<file path="config.mk">
export PLATFORM = ihp-sg13g2
export DESIGN_NAME = dsm_cic_decim
export DESIGN_NICKNAME = d
export VERILOG_FILES = /design/src/rtl/dsm_pkg.sv /design/src/rtl/dsm_cic_integrator.sv /design/src/rtl/dsm_cic_decim.sv
export SDC_FILE = /design/constraint.sdc
export NUM_CORES = 1
export LEC_CHECK = 0
export ABC_AREA = 1
export BUFFER_PORTS_ARGS = -buffer_cell sg13g2_buf_2
export CAP_MARGIN = 30
export CELL_PAD_IN_SITES_DETAIL_PLACEMENT = 1
export CELL_PAD_IN_SITES_GLOBAL_PLACEMENT = 1
export CORE_MARGIN = 22
export CORE_UTILIZATION = 40
export CTS_BUF_LIST = sg13g2_buf_4 sg13g2_buf_8 sg13g2_buf_16
export DETAILED_ROUTE_END_ITERATION = 10
export PLACE_DENSITY = 0.7
export SLEW_MARGIN = 10
export SYNTH_ARGS = -nofsm -noshare
export SYNTH_HDL_FRONTEND = slang
export SYNTH_HIERARCHICAL = 1
export SYNTH_SLANG_ARGS = --single-unit
export TNS_END_PERCENT = 30
</file>
<file path="constraint.sdc">
create_clock -name clock -period 6.1 [get_ports clock]
set_input_delay 0.305 -clock clock [delete_from_list [all_inputs] [get_ports clock]]
set_output_delay 0.305 -clock clock [all_outputs]
set_load 0.02 [all_outputs]
</file>
<file path="src/rtl/dsm_pkg.sv">
// Shared constants and helpers for the delta-sigma modulator and its decimator.
package dsm_pkg;

  localparam int DSM_VIN_W = 20;
  localparam int DSM_DECIM = 50;

  // Minimum CIC register width: each order adds log2(decim) bits of gain.
  // The extra 2 bits cover the sign and the +/-1 input.
  function automatic int cic_acc_w(input int decim, input int order);
    return order * $clog2(decim) + 2;
  endfunction

endpackage

</file>
<file path="src/rtl/dsm_cic_integrator.sv">
// One CIC integrator stage: a modular accumulator that holds when en is low.
module dsm_cic_integrator
  import dsm_pkg::*;
#(
  parameter int W = DSM_VIN_W
) (
  input  logic         clock,
  input  logic         reset,
  input  logic         en,
  input  logic [W-1:0] din,
  output logic [W-1:0] acc
);

  // Wrap-around is intentional: the comb differences cancel it.
  always_ff @(posedge clock) begin
    if (!reset)  acc <= '0;
    else if (en) acc <= acc + din;
  end

endmodule

</file>
<file path="src/rtl/dsm_cic_decim.sv">
// Third-order CIC decimator for the 1-bit modulator stream, with a
// one-entry valid/ready output register and a sticky overrun flag.
module dsm_cic_decim
  import dsm_pkg::*;
#(
  parameter int DECIM = DSM_DECIM,
  parameter int ACC_W = DSM_VIN_W
) (
  input  logic             clock,
  input  logic             reset,
  input  logic             en,
  input  logic             pwm,
  output logic [ACC_W-1:0] dout,
  output logic             dout_valid,
  input  logic             dout_ready,
  output logic             overrun
);

  localparam int PH_W = $clog2(DECIM);
  localparam logic [PH_W-1:0] PH_LAST = PH_W'(DECIM - 1);

  if (DECIM < 2 || DECIM > 64) begin : g_bad_decim
    $error("dsm_cic_decim: DECIM must be 2..64");
  end
  if (ACC_W < cic_acc_w(DECIM, 3)) begin : g_bad_acc_w
    $error("dsm_cic_decim: ACC_W too narrow for DECIM");
  end

  // +1 / -1 input sample, sign-extended.
  logic [ACC_W-1:0] x;
  assign x = pwm ? ACC_W'(1) : '1;

  // Integrator cascade: each stage accumulates the previous stage's register.
  logic [2:0][ACC_W-1:0] stg_in, acc;
  assign stg_in[0] = x;
  assign stg_in[1] = acc[0];
  assign stg_in[2] = acc[1];

  for (genvar s = 0; s < 3; s++) begin : g_int
    dsm_cic_integrator #(.W(ACC_W)) u_int (
      .clock (clock),
      .reset (reset),
      .en    (en),
      .din   (stg_in[s]),
      .acc   (acc[s])
    );
  end

  // The comb sees i3 as updated on this edge. That lines the zeroed comb
  // history up with the zeroed integrator history, so the first window
  // kept after settling is already exact.
  logic [ACC_W-1:0] i3_upd;
  assign i3_upd = acc[2] + acc[1];

  logic [PH_W-1:0] phase;
  logic [1:0]      settle;
  logic            tick, sample_ok;

  assign tick      = en && (phase == PH_LAST);
  assign sample_ok = tick && (settle == 2'd2);

  // Phase counter: counts enabled cycles modulo DECIM.
  always_ff @(posedge clock) begin
    if (!reset)  phase <= '0;
    else if (en) phase <= (phase == PH_LAST) ? '0 : phase + 1'b1;
  end

  // Settle counter: the first two ticks only prime the comb delays.
  always_ff @(posedge clock) begin
    if (!reset)                        settle <= '0;
    else if (tick && settle != 2'd2)   settle <= settle + 2'd1;
  end

  // Comb chain is combinational within the tick cycle.
  logic [ACC_W-1:0] d1, d2, d3, c1, c2, c3;
  assign c1 = i3_upd - d1;
  assign c2 = c1 - d2;
  assign c3 = c2 - d3;

  // Comb delay registers advance once per tick.
  always_ff @(posedge clock) begin
    if (!reset) begin
      d1 <= '0;
      d2 <= '0;
      d3 <= '0;
    end else if (tick) begin
      d1 <= i3_upd;
      d2 <= c1;
      d3 <= c2;
    end
  end

  // Output holding register: a new sample wins over a same-cycle handshake;
  // overwriting an unconsumed sample latches overrun until reset.
  always_ff @(posedge clock) begin
    if (!reset) begin
      dout       <= '0;
      dout_valid <= 1'b0;
      overrun    <= 1'b0;
    end else if (sample_ok) begin
      dout       <= c3;
      dout_valid <= 1'b1;
      if (dout_valid && !dout_ready) overrun <= 1'b1;
    end else if (dout_valid && dout_ready) begin
      dout_valid <= 1'b0;
    end
  end

endmodule

</file>
==> results of run 1 <==
cells in the final DEF (no fill, tap or decap), drive strengths merged:
cell / n
a21o: 3
a21oi: 127
and3: 3
buf: 137
dfrbpq: 150
inv: 155
nand2: 577
nand2b: 41
nand3: 102
nand3b: 7
nor2: 127
nor2b: 15
nor3: 11
o21ai: 154
or2: 50
tiehi: 153
xnor2: 60
xor2: 65
registers in the layout (all words and copies together), names as in the netlist:
register	count
overrun	1
dout	20
d3	20
phase	6
dout_valid	1
d2	20
d1	20
g_int.u_int/acc	60
settle	2
cells by family after synthesis:
| family | count (synthesis) | share of synthesized area [%] |
|---|---|---|
| AO/OA/AOI/OAI | 284 | 12.58 |
| XOR/XNOR | 125 | 8.787 |
| buffers and inverters | 181 | 5.694 |
| flip-flops | 150 | 35.59 |
| other | 4 | 0.1406 |
| AND/OR/NAND/NOR | 933 | 37.21 |
metrics by stage:
stage	power (mW)	instance area (µm²)	hold WS [ps]	setup slack [ps]	instances
floorplan	2.040	21730	264.4	3002	1826
global placement	2.174	22030	272.9	2335	1878
detailed placement	2.198	22030	284.3	2297	1878
CTS	3.370	23590	101.3	2301	1937
global route	3.522	23590	103.3	1898	1937
finish	3.329	23590	146.5	2355	1937
worst max-delay path by stage:
stage	from	to	slack [ps]
after floorplan	g_int[1].u_int/acc[2]	dout[19]	3000
after global placement	g_int[1].u_int/acc[1]	dout[19]	2330
after detailed placement	g_int[1].u_int/acc[1]	dout[18]	2300
after CTS	g_int[1].u_int/acc[1]	dout[18]	2300
after global routing	g_int[1].u_int/acc[1]	dout[18]	1900
final	g_int[1].u_int/acc[1]	dout[19]	2360
power groups by stage:
| stage | Sequential, mW | Combinational (mW) | Clock, mW |
|---|---|---|---|
| 6_report | 1.42 | 0.764 | 1.15 |
| 5_1_grt | 1.42 | 0.872 | 1.23 |
| 4_1_cts | 1.42 | 0.773 | 1.18 |
| 3_5_place_dp | 1.43 | 0.769 | 0 |
| 3_3_place_gp | 1.43 | 0.748 | 0 |
| 2_1_floorplan | 1.42 | 0.624 | 0 |
metal layers:
metal   vias to the layer above  GRT usage [%]  part of all wire [%]  wire length (µm)
Metal1                     5813              -                     -                 -
Metal2                     4461          18.59                    60             22870
Metal3                       43          10.27                    39             15050
Metal4                        0              0                  0.81               308
Metal5                        -              0                     0                 0
layout make-up:
type	count	area [µm²]	share of cell area [%]
multi-input combinational	1342	12090	51.27
sequential	150	7348	31.15
clock buffer	49	1504	6.375
tie	153	1110	4.707
inverter	145	794.7	3.368
timing repair buffer	88	685.8	2.907
clock inverter	10	54.43	0.2307
worst max-delay path: cells and delay by family (launching register included):
family,cells,cell delay [ps]
buffers and inverters,1,160
AO/OA/AOI/OAI,1,110
AND/OR/NAND/NOR,27,2280
flip-flops,1,210
XOR/XNOR,5,880
==> results.cfg, run 1 <==
[run_status]
status = finished, violations left
violations = fanout limit

[logic_synthesis]
synth_top_area_share_pct = 35.59
yosys.cell_count.top_type = nand2_1
synth_common_cells = nand2_1, o21ai_1, dfrbpq_1, inv_1, a21oi_1
post_synth_instance_area_mm2 = 0.02065
ys_ff_latch = 150
synth_cells = 1677
synth-seq-area-share_pct = 35.59
yosys_warnings = 6
synth.area.top_cells = dfrbpq_1, nand2_1, o21ai_1
yosysUniqueCellTypes = 27
synth_area_per_cell_um2 = 12.31
ys.flop_type = dfrbpq_1
yosys.area.top_type = dfrbpq_1

[placed_design]
place_congestion = 0.4574
port_buffers = 26
hpwl_um = 30620

[sta]
drv_fanout = 1
hold_viol = 0
final.period_utilization_pct = 61.39
report.final.slew_viol_count = 0
tightest_slew_ps = 440.6
tns_ps = 0
fmax_mhz = 267.0
setup_viol = 0
relSlewSlack_pct = 82.43
period_minus_slack_ps = 3745
finClkSkew_ps = 13.46
rsz0062_at_grt = false

[finish]
insertedDiodeCount = 0
drive_above_1_share_pct = 10.74
fillers = 3811
final_util_pct = 46.59
area_delta_synth_final_pct = 14.26
finalNetCount = 1934

[setup_path]
crit_top_cell = nand2_1
endpoint_kind = flip-flop
cp_slowest_cell = dfrbpq_1
r2r_end = dout[19]
reg2reg_depth = 34
regToRegSetupSlack_ps = 2360
timing.rr.start = g_int[1].u_int/acc[1]
critPathMaxFanout = 6
slowest_delay_ps = 210
path_class = flip-flop to flip-flop
crit_required_ps = 6360
cp-start-kind = flip-flop
cp.arrival_ps = 4010

[route]
firstDrtPassIters = 4
wl_per_cell_um = 19.73
antenna_left = 0
drc_errors = 0
avgViaCountPerCell = 5.326
vias = 10320
drtIter0Drc = 317
wirelength_um = 38230

[cts]
cts-root-buf = buf_8
clkLatencyLatePin_ps = 380
cts.path.max_buffers = 3
numCtsBuffers = 49
cts_tree = built
htreeDepth = 5
cts_setup_buffers = 0
hold_buffers = 0
cts_resized = 0
numClockSinks = 150
path_clk_slew_ps = 30

[global_route]
grt_overflow = 0
grt_max_degree = 17
grt.total_usage_pct = 6.990
grt_pass1_wl_um = 63140
grt_pass1_vias = 10960
antenna_found_initial = 0

[pwr]
switchingPower_mw = 0.8764
seq_power_share_pct = 42.5
power_frac_clock_pct = 34.5
max-vdd-ir-drop_v = 0.007098
combPwrFrac_pct = 22.9
p_leak_nw = 1598
switching_share_pct = 26.32
power.density_mw_per_mm2 = 141.1
p_int_mw = 2.451

[hold_path]
holdPathStages = 3
hold-path-endpoint = dout_valid
worstHoldStart = dout_ready
hold_path_class = primary input to flip-flop

[floorplan]
die_width_um = 271.2
ios = 27
die_h_um = 271.2
dieArea_mm2 = 0.07355
rows = 59
design.core.area_mm2 = 0.05063
start_util_pct = 40.78
tap_cells = 0

[job]
max_cap_violations = 0
(Power assumes the default switching activity.)
==> inputs of run 2 (changes only) <==
Clock period 6.1 ns to 3.5 ns, I/O delays scaled along.
==> run 2 against run 1 <==
- the flow finishes with violations (fanout limit, setup timing)
- clock power increased by 76%
- core utilization grew 3.4 points
- maximum frequency rose by 5.6%
- wire length is 12% higher
- largest power group unchanged
==> results.cfg, run 2 (synthesis gave the netlist of run 1 again) <==
[finish]
final_common_cell = nand2_1
top_register = g_int.u_int/acc
insertedDiodeCount = 0
mostFrequentLayoutCells = nand2_1, buf_1, nand2_2, o21ai_1, tiehi
finalNetCount = 2121
largest_reg_flops = 60
area_delta_synth_final_pct = 22.70
drive_above_1_share_pct = 14.50

[setup_path]
endpoint_kind = flip-flop
crit_required_ps = 3760
cp_slowest_cell = xor2_1
path_class = flip-flop to flip-flop
cp-start-kind = flip-flop
critPathMaxFanout = 4
cpLargestDelayFamily = simple AND/OR/NAND/NOR gates
slowest_delay_ps = 220
reg2reg_depth = 33
worst-path-buf-inv = 5
r2r_end = dout[18]
timing.rr.start = g_int[1].u_int/acc[2]
cp.arrival_ps = 3810
cp.depth = 33
regToRegSetupSlack_ps = -50

[cts]
numClockSinks = 150
cts-root-buf = buf_8
numCtsBuffers = 49
cts.path.max_buffers = 3
path_clk_slew_ps = 30
clkLatencyLatePin_ps = 380
htreeDepth = 5
cts_tree = built

[placed_design]
port_buffers = 26
hpwl_um = 32550
place_congestion = 0.4571

[route]
drc_errors = 0
vias = 11050
antenna_left = 0
wirelength_um = 42720
firstDrtPassIters = 4
wl_per_cell_um = 20.11
drtIter0Drc = 337
avgViaCountPerCell = 5.202

[sta]
report.final.slew_viol_count = 0
fmax_mhz = 282.0
tightest_slew_ps = 366.2
final.period_utilization_pct = 101.3
relSlewSlack_pct = 85.40
period_minus_slack_ps = 3547
setup_viol = 4
finClkSkew_ps = 10.10
drv_fanout = 1
hold_viol = 0
tns_ps = -137.5
timing.final.ws_setup_ps = -46.64
rsz0062_at_grt = true

[floorplan]
start_util_pct = 40.78
die_h_um = 271.2
rows = 59
die_width_um = 271.2
tap_cells = 0
dieArea_mm2 = 0.07355
design.core.area_mm2 = 0.05063
ios = 27

[hold_path]
holdPathStages = 3
worstHoldStart = reset
hold-path-endpoint = g_int[1].u_int/acc[3]
hold_path_class = primary input to flip-flop

[run_status]
violations = fanout limit, setup timing
status = finished, violations left

[global_route]
grt.total_usage_pct = 7.585
grt_overflow = 0
grt_pass1_vias = 11420
antenna_found_initial = 0
grt_pass1_wl_um = 68390
grt_max_degree = 17

[pwr]
max-vdd-ir-drop_v = 0.005998
power_mw = 6.228
p_leak_nw = 1472
power.density_mw_per_mm2 = 245.8

[job]
max_cap_violations = 0
## run 2: cell type report
cell class	count	area (µm²)
repair buffers	275	2136
tie cells	153	1110
fillers	3863	25300
multi-input cells	1342	12370
clock inverters	10	54.43
clock buffers	49	1504
flip-flops and latches	150	7359
inverters	145	802.0
## run 2: per-stage QoR
step                      cells  hold slack (ps)  instance area (µm²)  util, %  worst slack (ps)
after global routing       2124            40.51                25330    50.03            -409.8
after global placement     1991            275.4                22880    45.19            -15.95
after detailed placement   1991            284.0                22880    45.19            -236.6
final                      2124            52.36                25330    50.03            -46.64
after CTS                  2080            27.67                24740    48.87            0.2092
after floorplan            1826            264.4                21730        -             401.9
## run 2: where the power goes
| group | internal [mW] | switching, mW |
|---|---|---|
| combinational | 0.741 | 0.997 |
| sequential | 2.41 | 0.0590 |
| clock | 1.36 | 0.659 |
| total | 4.51 | 1.71 |
## run 2: metal layers
metal | vias up | track usage [%] | routed length [µm]
Metal3 | 98 | 10.48 | 15710
Metal2 | 4767 | 21.00 | 26350
Metal1 | 6184 | - | -
Metal5 | - | 0 | 0
Metal4 | 0 | 0.02363 | 657
## run 2: how the worst max path moves through the flow
stage,startpoint,to,slack [ps]
after floorplan,g_int[1].u_int/acc[2],dout[19],400
after global placement,g_int[2].u_int/acc[1],dout[19],-20
after detailed placement,g_int[2].u_int/acc[1],dout[19],-240
after CTS,g_int[1].u_int/acc[0],dout[19],0.2
after global routing,g_int[2].u_int/acc[2],dout[18],-410
final,g_int[1].u_int/acc[2],dout[18],-50
## run 2: what timing repair did
action	4_1_cts	5_1_grt
pin swaps	19	63
cloned	0	0
setup buffers	29	46
hold buffers	1	0
hold endpoints to repair	1	0
setup endpoints to repair	5	11
resized for setup	22	73
## run 2: tightest hold or removal path: cells and delay by family
family	cells	cell delay [ps]
buf+inv	1	110
compound gates	2	90
==> inputs of run 3 (changes only) <==
Settings changed: SLEW_MARGIN 10 to unset.
Clock period 3.5 ns to 3.7 ns, I/O delays scaled along.
==> run 3 against run 2 <==
- the flow still finishes with violations (fanout limit, setup timing)
- via count down 1.5%
- sequential cell count unchanged
- non-clock buffer count down 61
- critical path type unchanged
- combinational power down 11%
- maximum frequency down 7.3%
- sequential share of layout area up 0.69 points
- die area unchanged
- largest cell class unchanged
- sequential power down 6%
- clock-buffer cell count unchanged
- register-to-register slack worse by 80 ps
==> results.cfg, run 3 (synthesis gave the netlist of run 1 again) <==
[placed_design]
port_buffers = 26
place_congestion = 0.4556
dp_slack_ps = -206.0
hpwl_um = 31390

[global_route]
grt_pass1_wl_um = 65760
grt.total_usage_pct = 7.281
grt_overflow = 0
antenna_found_initial = 0
grt_max_degree = 17
grt_pass1_vias = 11020

[sta]
hold_viol = 0
period_minus_slack_ps = 3826
final.period_utilization_pct = 103.4
drv_fanout = 1
tightest_slew_ps = 330.6
fmax_mhz = 261.4
setup_viol = 1
report.final.slew_viol_count = 0
timing.final.ws_setup_ps = -125.7
relSlewSlack_pct = 86.81
rsz0062_at_grt = true
finClkSkew_ps = 8.695

[run_status]
violations = fanout limit, setup timing
status = finished, violations left

[route]
firstDrtPassIters = 4
antenna_left = 0
drc_errors = 0
drtIter0Drc = 401
vias = 10890
wirelength_um = 42040
avgViaCountPerCell = 5.277
wl_per_cell_um = 20.38

[cts]
path_clk_slew_ps = 30
cts_tree = built
numCtsBuffers = 49
htreeDepth = 5
clkLatencyLatePin_ps = 370
cts.path.max_buffers = 3
numClockSinks = 150
cts-root-buf = buf_8

[finish]
insertedDiodeCount = 0
mostFrequentLayoutCells = nand2_1, buf_1, o21ai_1
top_register = g_int.u_int/acc
largest_reg_flops = 60
finalNetCount = 2060
drive_above_1_share_pct = 13.28
area_delta_synth_final_pct = 19.85
fillers = 3817
final_util_pct = 48.87
final_common_cell = nand2_1

[setup_path]
path_class = flip-flop to flip-flop
endpoint_kind = flip-flop
crit_top_cell = buf_1
crit_required_ps = 3940
cp.arrival_ps = 4070
cp_slowest_cell = dfrbpq_2
regToRegSetupSlack_ps = -130
critPathMaxFanout = 4
slowest_delay_ps = 190
cpLargestDelayFamily = buffers and inverters
cp-start-kind = flip-flop
worst-path-buf-inv = 21

[floorplan]
ios = 27
tap_cells = 0
die_width_um = 271.2
start_util_pct = 40.78
rows = 59
die_h_um = 271.2
dieArea_mm2 = 0.07355
design.core.area_mm2 = 0.05063

[job]
max_cap_violations = 0

[pwr]
max-vdd-ir-drop_v = 0.005775
power.density_mw_per_mm2 = 233.8
p_leak_nw = 1524

[hold_path]
hold_path_class = primary input to flip-flop
-- run 3: cell types whose count changed in the layout (fill, tap and decap cells not counted), sizes merged --
| cell | before | now |
|---|---|---|
| buf | 323 | 262 |
-- run 3: layout make-up --
| type | instances | area (µm²) | share of cell area [%] |
|---|---|---|---|
| inverter | 145 | 796.5 | 3.219 |
| timing repair buffer | 214 | 1657 | 6.694 |
| sequential | 150 | 7359 | 29.74 |
| tie | 153 | 1110 | 4.487 |
| multi-input combinational | 1342 | 12270 | 49.56 |
| clock buffer | 49 | 1504 | 6.078 |
| clock inverter | 10 | 54.43 | 0.2200 |
-- run 3: layer usage --
layer	global-route usage, %	routed length [µm]	share of wire (%)	up-vias
Metal2	19.72	25810	61	4701
Metal1	-	-	-	6067
Metal5	0	13	0.031	-
Metal3	10.43	15510	37	116
Metal4	0	708	1.7	2
-- run 3: worst min-delay path: cells and delay by family --
kind	cells	cell delay, ps
AND/OR/NAND/NOR	1	80
buffers and inverters	2	200
-- run 3: metrics by stage --
stage                     hold WS, ps  setup TNS [ps]  std cells  instance area, µm²  total power, mW
after floorplan                 264.4               0       1826               21730            3.364
after global placement          279.4          -124.4       1920               22360            3.663
after detailed placement        281.9          -489.6       1920               22360            3.712
after CTS                       120.6         -0.9917       1989               24010            5.673
after global routing            132.4           -1744       2063               24750            6.103
final                           135.0          -125.7       2063               24750            5.786
-- run 3: what timing repair did --
action | CTS | global route
resized for setup | 1 | 56
endpoints found under the hold margin | 1 | 0
endpoints found under the setup margin | 4 | 9
pin swaps | 10 | 59
hold buffers | 1 | 0
setup buffers | 9 | 74
-- run 3: final timing paths --
| path | startpoint | to | cells after the start |
|---|---|---|---|
| hold reg to reg | settle[0] | settle[0] | 2 |
| hold / removal | reset | phase[3] | 3 |
| setup / recovery | g_int[1].u_int/acc[0] | d2[14] | 41 |
| setup reg to reg | g_int[1].u_int/acc[0] | d2[14] | 41 |
-- run 3: power breakdown --
| part | internal (mW) | switching (mW) |
|---|---|---|
| logic | 0.633 | 0.904 |
| clock network | 1.29 | 0.624 |
| registers | 2.28 | 0.0570 |
